$ cat src/rtl/fnd_demux_if.sv
// fnd_demux_if
//   Bundles the FND scan bus seen by the demultiplexer together with the
//   rebuilt digit outputs.
//   Parameter:
//     ERR_W      - width of the saturating error counter
//   Signals:
//     mux_sel    - active-low digit select from the scan driver
//     mux_out    - digit value on the shared bus
//     dig0..dig3 - reconstructed digit values
//     frame_done - one-cycle pulse per completed frame
//     sel_err    - one-cycle pulse on an illegal / out-of-order select
//     err_cnt    - saturating count of sel_err pulses
//   Modports:
//     master - scan-bus driver side (drives mux_sel/mux_out, observes results)
//     slave  - demultiplexer side
interface fnd_demux_if #(
  parameter int unsigned ERR_W = 8
) ();
  logic [3:0]       mux_sel;
  logic [3:0]       mux_out;
  logic [3:0]       dig0;
  logic [3:0]       dig1;
  logic [3:0]       dig2;
  logic [3:0]       dig3;
  logic             frame_done;
  logic             sel_err;
  logic [ERR_W-1:0] err_cnt;

  modport master (
    output mux_sel, mux_out,
    input  dig0, dig1, dig2, dig3, frame_done, sel_err, err_cnt
  );

  modport slave (
    input  mux_sel, mux_out,
    output dig0, dig1, dig2, dig3, frame_done, sel_err, err_cnt
  );
endinterface

$ cat src/rtl/fnd_demux.sv
// fnd_demux
//   Receiving end of the four-digit multiplexed FND scan bus. Registers the
//   shared digit value and active-low select, filters unstable patterns,
//   rebuilds the four digit values, flags illegal (and optionally
//   out-of-order) selects and signals completed scan frames.
//   Parameters:
//     STABLE_CYCLES - identical samples needed before a pattern is accepted (1..15)
//     ERR_W         - width of the saturating error counter
//   Ports:
//     clk - system clock, rising edge
//     rst - synchronous, active-high reset
//     bus - fnd_demux_if.slave: mux_sel/mux_out in; dig0..3, frame_done,
//           sel_err, err_cnt out
//   Build option:
//     FND_DEMUX_SEQCHK_EN - when defined, a sequence FSM enforces digit order
//                           0,1,2,3 per frame; when undefined, frame_done
//                           pulses on every accepted digit 3 and only
//                           illegal patterns raise sel_err.
module fnd_demux #(
  parameter int unsigned STABLE_CYCLES = 1,
  parameter int unsigned ERR_W         = 8
) (
  input logic        clk,
  input logic        rst,
  fnd_demux_if.slave bus
);

  localparam logic [3:0] STAB = 4'(STABLE_CYCLES);

  logic [3:0]       r_s_sel;
  logic [3:0]       r_s_val;
  logic [3:0]       r_p_sel;
  logic [3:0]       r_p_val;
  logic [3:0]       r_stab;
  logic [3:0]       r_dig0;
  logic [3:0]       r_dig1;
  logic [3:0]       r_dig2;
  logic [3:0]       r_dig3;
  logic             r_frame_done;
  logic             r_sel_err;
  logic [ERR_W-1:0] r_err_cnt;

  logic       w_same;
  logic [3:0] w_stab_nxt;
  logic       w_accept;
  logic       w_legal;
  logic       w_blank;
  logic [1:0] w_idx;
  logic       w_illegal;
  logic       w_legal_acc;
  logic       w_seq_err;
  logic       w_frame;
  logic       w_err;

  // Stability filter. Accept fires when the counter reaches STAB either by
  // counting up or by reloading 1 on a change; the second term keeps a held
  // pattern from re-firing once the counter sits saturated at STAB, while
  // still letting STAB=1 accept a new pattern every clock.
  always_comb begin
    w_same = ({r_s_sel, r_s_val} == {r_p_sel, r_p_val});
    if (!w_same)
      w_stab_nxt = 4'd1;
    else if (r_stab >= STAB)
      w_stab_nxt = STAB;
    else
      w_stab_nxt = r_stab + 4'd1;
    w_accept = (w_stab_nxt == STAB) && (!w_same || (r_stab != STAB));
  end

  always_comb begin
    w_legal = 1'b1;
    w_blank = 1'b0;
    w_idx   = 2'd0;
    case (r_s_sel)
      4'b1110: w_idx = 2'd0;
      4'b1101: w_idx = 2'd1;
      4'b1011: w_idx = 2'd2;
      4'b0111: w_idx = 2'd3;
      4'b1111: begin
        w_legal = 1'b0;
        w_blank = 1'b1;
      end
      default: w_legal = 1'b0;
    endcase
    w_illegal   = w_accept && !w_legal && !w_blank;
    w_legal_acc = w_accept && w_legal;
  end

`ifdef FND_DEMUX_SEQCHK_EN
  // Encodings chosen so EXPn numerically equals the digit index it expects.
  typedef enum logic [1:0] {
    SYNC = 2'd0,
    EXP1 = 2'd1,
    EXP2 = 2'd2,
    EXP3 = 2'd3
  } state_t;

  state_t     r_state;
  logic [1:0] w_exp_idx;

  always_comb begin
    w_exp_idx = r_state;
    w_seq_err = w_legal_acc && (r_state != SYNC) && (w_idx != w_exp_idx);
    w_frame   = w_legal_acc && (r_state == EXP3) && (w_idx == 2'd3);
  end
`else
  always_comb begin
    w_seq_err = 1'b0;
    w_frame   = w_legal_acc && (w_idx == 2'd3);
  end
`endif

  assign w_err = w_illegal || w_seq_err;

  // Input stage, stability counter and digit registers.
  always_ff @(posedge clk) begin
    if (rst) begin
      r_s_sel <= 4'b1111;
      r_s_val <= '0;
      r_p_sel <= 4'b1111;
      r_p_val <= '0;
      r_stab  <= '0;
      r_dig0  <= '0;
      r_dig1  <= '0;
      r_dig2  <= '0;
      r_dig3  <= '0;
    end else begin
      r_s_sel <= bus.mux_sel;
      r_s_val <= bus.mux_out;
      r_p_sel <= r_s_sel;
      r_p_val <= r_s_val;
      r_stab  <= w_stab_nxt;
      if (w_legal_acc) begin
        case (w_idx)
          2'd0:    r_dig0 <= r_s_val;
          2'd1:    r_dig1 <= r_s_val;
          2'd2:    r_dig2 <= r_s_val;
          default: r_dig3 <= r_s_val;
        endcase
      end
    end
  end

  // Sequence tracking, frame/error pulses and saturating error counter.
  always_ff @(posedge clk) begin
    if (rst) begin
      r_frame_done <= 1'b0;
      r_sel_err    <= 1'b0;
      r_err_cnt    <= '0;
`ifdef FND_DEMUX_SEQCHK_EN
      r_state      <= SYNC;
`endif
    end else begin
      r_frame_done <= w_frame;
      r_sel_err    <= w_err;
      if (w_err && (r_err_cnt != '1))
        r_err_cnt <= r_err_cnt + ERR_W'(1);
`ifdef FND_DEMUX_SEQCHK_EN
      if (w_illegal) begin
        r_state <= SYNC;
      end else if (w_legal_acc) begin
        // Digit 0 always (re)starts a frame, from any state.
        if (w_idx == 2'd0)
          r_state <= EXP1;
        else if ((r_state != SYNC) && (w_idx == w_exp_idx))
          r_state <= (w_idx == 2'd3) ? SYNC : state_t'(w_idx + 2'd1);
        else
          r_state <= SYNC;
      end
`endif
    end
  end

  assign bus.dig0       = r_dig0;
  assign bus.dig1       = r_dig1;
  assign bus.dig2       = r_dig2;
  assign bus.dig3       = r_dig3;
  assign bus.frame_done = r_frame_done;
  assign bus.sel_err    = r_sel_err;
  assign bus.err_cnt    = r_err_cnt;

endmodule

$ cat src/flat_wrapper.sv
// flat-port wrapper written by rule: the top's interface ports become plain ports
module fnd_demux_flat 
#(
  parameter int unsigned STABLE_CYCLES = 1,
  parameter int unsigned ERR_W         = 8
)
  (clk, rst, bus_mux_sel, bus_mux_out, bus_dig0, bus_dig1, bus_dig2, bus_dig3, bus_frame_done, bus_sel_err, bus_err_cnt);
  fnd_demux_if #(.ERR_W(ERR_W)) bus_i ();
  input logic clk;
  input logic rst;
  input wire logic [$bits(bus_i.mux_sel)-1:0] bus_mux_sel;
  input wire logic [$bits(bus_i.mux_out)-1:0] bus_mux_out;
  output wire logic [$bits(bus_i.dig0)-1:0] bus_dig0;
  output wire logic [$bits(bus_i.dig1)-1:0] bus_dig1;
  output wire logic [$bits(bus_i.dig2)-1:0] bus_dig2;
  output wire logic [$bits(bus_i.dig3)-1:0] bus_dig3;
  output wire logic [$bits(bus_i.frame_done)-1:0] bus_frame_done;
  output wire logic [$bits(bus_i.sel_err)-1:0] bus_sel_err;
  output wire logic [$bits(bus_i.err_cnt)-1:0] bus_err_cnt;
  assign bus_i.mux_sel = bus_mux_sel;
  assign bus_i.mux_out = bus_mux_out;
  assign bus_dig0 = bus_i.dig0;
  assign bus_dig1 = bus_i.dig1;
  assign bus_dig2 = bus_i.dig2;
  assign bus_dig3 = bus_i.dig3;
  assign bus_frame_done = bus_i.frame_done;
  assign bus_sel_err = bus_i.sel_err;
  assign bus_err_cnt = bus_i.err_cnt;
  fnd_demux #(.STABLE_CYCLES(STABLE_CYCLES), .ERR_W(ERR_W)) u_core (.clk(clk), .rst(rst), .bus(bus_i));
endmodule
$ cat config.mk
export PLATFORM = ihp-sg13g2
export DESIGN_NAME = fnd_demux_flat
export DESIGN_NICKNAME = d
export VERILOG_FILES = /design/src/rtl/fnd_demux_if.sv /design/src/rtl/fnd_demux.sv /design/src/flat_wrapper.sv
export SDC_FILE = /design/constraint.sdc
export NUM_CORES = 1
export LEC_CHECK = 0
export BUFFER_PORTS_ARGS = -buffer_cell sg13g2_buf_2
export CAP_MARGIN = 20
export CORE_MARGIN = 24
export CORE_UTILIZATION = 50
export DETAILED_ROUTE_END_ITERATION = 8
export PLACE_DENSITY = 0.72
export SYNTH_ARGS = -nofsm -noshare
export SYNTH_HDL_FRONTEND = slang
export SYNTH_SLANG_ARGS = --single-unit
export TNS_END_PERCENT = 100
$ cat constraint.sdc
create_clock -name clk -period 1.5 [get_ports clk]
set_clock_uncertainty 0.15 [all_clocks]
set_input_delay 0 -clock clk [delete_from_list [all_inputs] [get_ports clk]]
set_output_delay 0 -clock clk [all_outputs]
set_load 0.01 [all_outputs]
==> out/metrics.cfg <==
[run_status]
status = completed

[floorplan]
coreArea_um2 = 6590
initial_core_util_pct = 52.9
dieWidth_um = 132
fp.dieH_um = 132
rows = 21
tapCellCount = 0
die_area_um2 = 17300
io_pins = 36

[synthesis]
post-synth-top-area-fraction_pct = 60.4
synthCells = 166
synth_xor_area_share_pct = 3.33
yosys.area.top_type = dfrbpq_1
synthSimpleGateAreaFrac_pct = 20.6
synth-seq-cells = 43
synth_warnings = 1
synth_comb_area_leader = simple AND/OR/NAND/NOR gates
ys_seq_area_share_pct = 60.4
synth_compound_area_share_pct = 0.937
netlist_area_um2 = 3490
yosysUniqueCellTypes = 23
yosys-top-cells-area = dfrbpq_1, mux2_1, nor2b_1, nand4_1, xor2_1
synth_mux_area_share_pct = 11.4
avgSynthCellArea_um2 = 21.0

[critical_path]
required_ns = 1.46
startpoint_type = register
critPathKind = register to register
crit_chain = xor2_1 -> nor4_2 -> nand4_1 -> buf_1 -> buf_1 -> nand4_1 -> mux2_1
path_max_fanout = 8
worstPathArrival_ns = 1.36
worstSetupEndpointType = register
max_stage_delay_ns = 0.20
cp_slowest_cell = dfrbpq_1

[detailed_routing]
vias_per_cell = 4.88
num_vias = 1370
antenna_left = 0
first_iter_violations = 55
drc_errors = 0
drt-total-wl_um = 5920
avgRoutedWirePerCell_um = 21.1
drt_first_pass_iters = 4

[timing]
worst_pin_slew_ns = 0.383
fin_tns_setup_ns = 0
rsz0062_at_grt = false
setup_viol = 0
finalHoldViolations = 0
fmaxAchievable_ghz = 0.713
finalCritPeriodShare_pct = 93.5
drv_fanout = 0
min_period_ns = 1.40
drv_slew = 0
relSlewSlack_pct = 84.7

[clock_network]
cts_max_path_buffers = 2
cts_made_buffers = 9
htree_num_levels = 3
tritoncts = built
cts-root-buf = buf_4
cts.sinks = 43
postCtsSetupBuffers = 0
clk_latency_ns = 0.22
path_clk_slew_ns = 0.04

[grt]
grt_max_degree = 9
grt_pass1_wl_um = 9370
grt_pass1_vias = 1470
antenna_found_initial = 0
grt_remaining_overflow = 0
track_usage_pct = 4.88

[pwr]
leakage_uw = 0.150
swShare_pct = 15.0
intPower_uw = 1880
p_sw_uw = 332
seqPwrFrac_pct = 71.6
pwr-share-comb_pct = 6.6
ir_drop_mv = 4.46
pwr_density_cell_nw_per_um2 = 482
pwr-share-clk_pct = 21.9

[placement]
post_dp_cell_area_um2 = 4170
hpwl_um = 4450
io_buffer_count = 35
gp_congestion = 0.495

[final_layout]
layout-drive-gt1-share_pct = 16.7
final_area_um2 = 4580
fillers = 319
nNetsFinal = 288
area_delta_synth_final_pct = 31.4
final_cell_mix = dfrbpq_1, tiehi, buf_2
antennaDiodeCount = 0

[min_path]
hold_path.class = input port to register

[flow_run]
max_cap_violations = 0

kinds of logic after synthesis:
logic type	count (synthesis)
and+or+nand+nor	75
DFF	43
muxes	22
buffers and inverters	14
xor gates and xnor gates	8
AOI/OAI and AO/OA	3
other	1
Yosys cell counts:
| cell | count |
|---|---|
| buf_1 | 5 |
| nand3_1 | 1 |
| or2_1 | 6 |
| and4_1 | 3 |
| nand4_1 | 11 |
| nand2_1 | 2 |
| and4_2 | 1 |
| nor4_1 | 1 |
| and3_1 | 3 |
| tiehi | 1 |
| nor2_1 | 8 |
| nor2b_1 | 32 |
| a221oi_1 | 1 |
| xnor2_1 | 1 |
| buf_4 | 2 |
| inv_1 | 6 |
| xor2_1 | 7 |
| mux2_1 | 22 |
| a21oi_1 | 2 |
| nor3_1 | 2 |
| and2_1 | 5 |
| buf_2 | 1 |
| dfrbpq_1 | 43 |
path summary, 6_finish.rpt:
check / to / start / cells past startpoint / slack (ns)
worst min register to register: u_core.bus.err_cnt[6]$_SDFFE_PP0P_ / u_core.bus.err_cnt[6]$_SDFFE_PP0P_ / 2 / 0.19
worst max-delay path: u_core.bus.err_cnt[1]$_SDFFE_PP0P_ / u_core.r_s_sel[1]$_SDFF_PP1_ / 7 / 0.1
worst max register to register: u_core.bus.err_cnt[1]$_SDFFE_PP0P_ / u_core.r_s_sel[1]$_SDFF_PP1_ / 7 / 0.1
worst min-delay path: u_core.r_s_sel[0]$_SDFF_PP1_ / bus_mux_sel[0] / 3 / 0.18
worst max-delay path, delay by kind of cell, from the launching register on:
family        cells  cell delay, ns
simple gates      3            0.39
buf+inv           2            0.27
flops             1            0.20
mux               1            0.16
xor+xnor          1            0.12
repair_timing:
action,CTS,global route
hold endpoints to repair,20,0
gates resized for setup,0,1
endpoints found under the setup margin,0,21
hold buffers,16,0
layer usage:
metal	wire length [µm]	track usage, %	up-vias
Metal5	0	0	-
Metal4	86	0	0
Metal3	2560	7.81	25
Metal2	3270	12.2	565
Metal1	-	-	780
final cells by class:
class,instances,area [µm²],area share (%)
multi-input combinational,108,1280,27.9
clock inverter,5,27.2,0.594
sequential,43,2110,46.0
timing repair buffer,67,697,15.2
tie,43,312,6.81
clock buffer,9,131,2.85
inverter,6,32.7,0.713
sequential cells by signal, indices dropped and copies added (netlist names):
name                   cells
u_core.bus.sel_err         1
u_core.r_s_val             4
u_core.bus.frame_done      1
u_core.r_p_val             4
u_core.r_stab              1
u_core.bus.dig2            4
u_core.r_p_sel             4
u_core.bus.dig3            4
u_core.bus.dig1            4
u_core.bus.dig0            4
u_core.bus.err_cnt         8
u_core.r_s_sel             4
power by group through the flow:
stage,clock [µW],combinational [µW],sequential [µW]
3_5_place_dp,0,118,1600
5_1_grt,546,161,1580
4_1_cts,496,144,1580
2_1_floorplan,0,79.3,1600
3_3_place_gp,0,117,1600
6_report,483,145,1580
stage by stage:
step | hold slack, ns | instances | setup WS, ns | util, % | power (µW)
finish | 0.182 | 281 | 0.0980 | 69.5 | 2210
CTS | 0.181 | 283 | 0.0499 | 69.6 | 2220
global placement | 0.00307 | 253 | 0.0712 | 63.2 | 1720
global route | 0.188 | 281 | 0.00134 | 69.5 | 2290
floorplan | -0.0599 | 208 | 0.221 | - | 1680
detailed placement | 0.00544 | 253 | 0.0670 | 63.2 | 1720
Power figures use the tool's default switching activity.
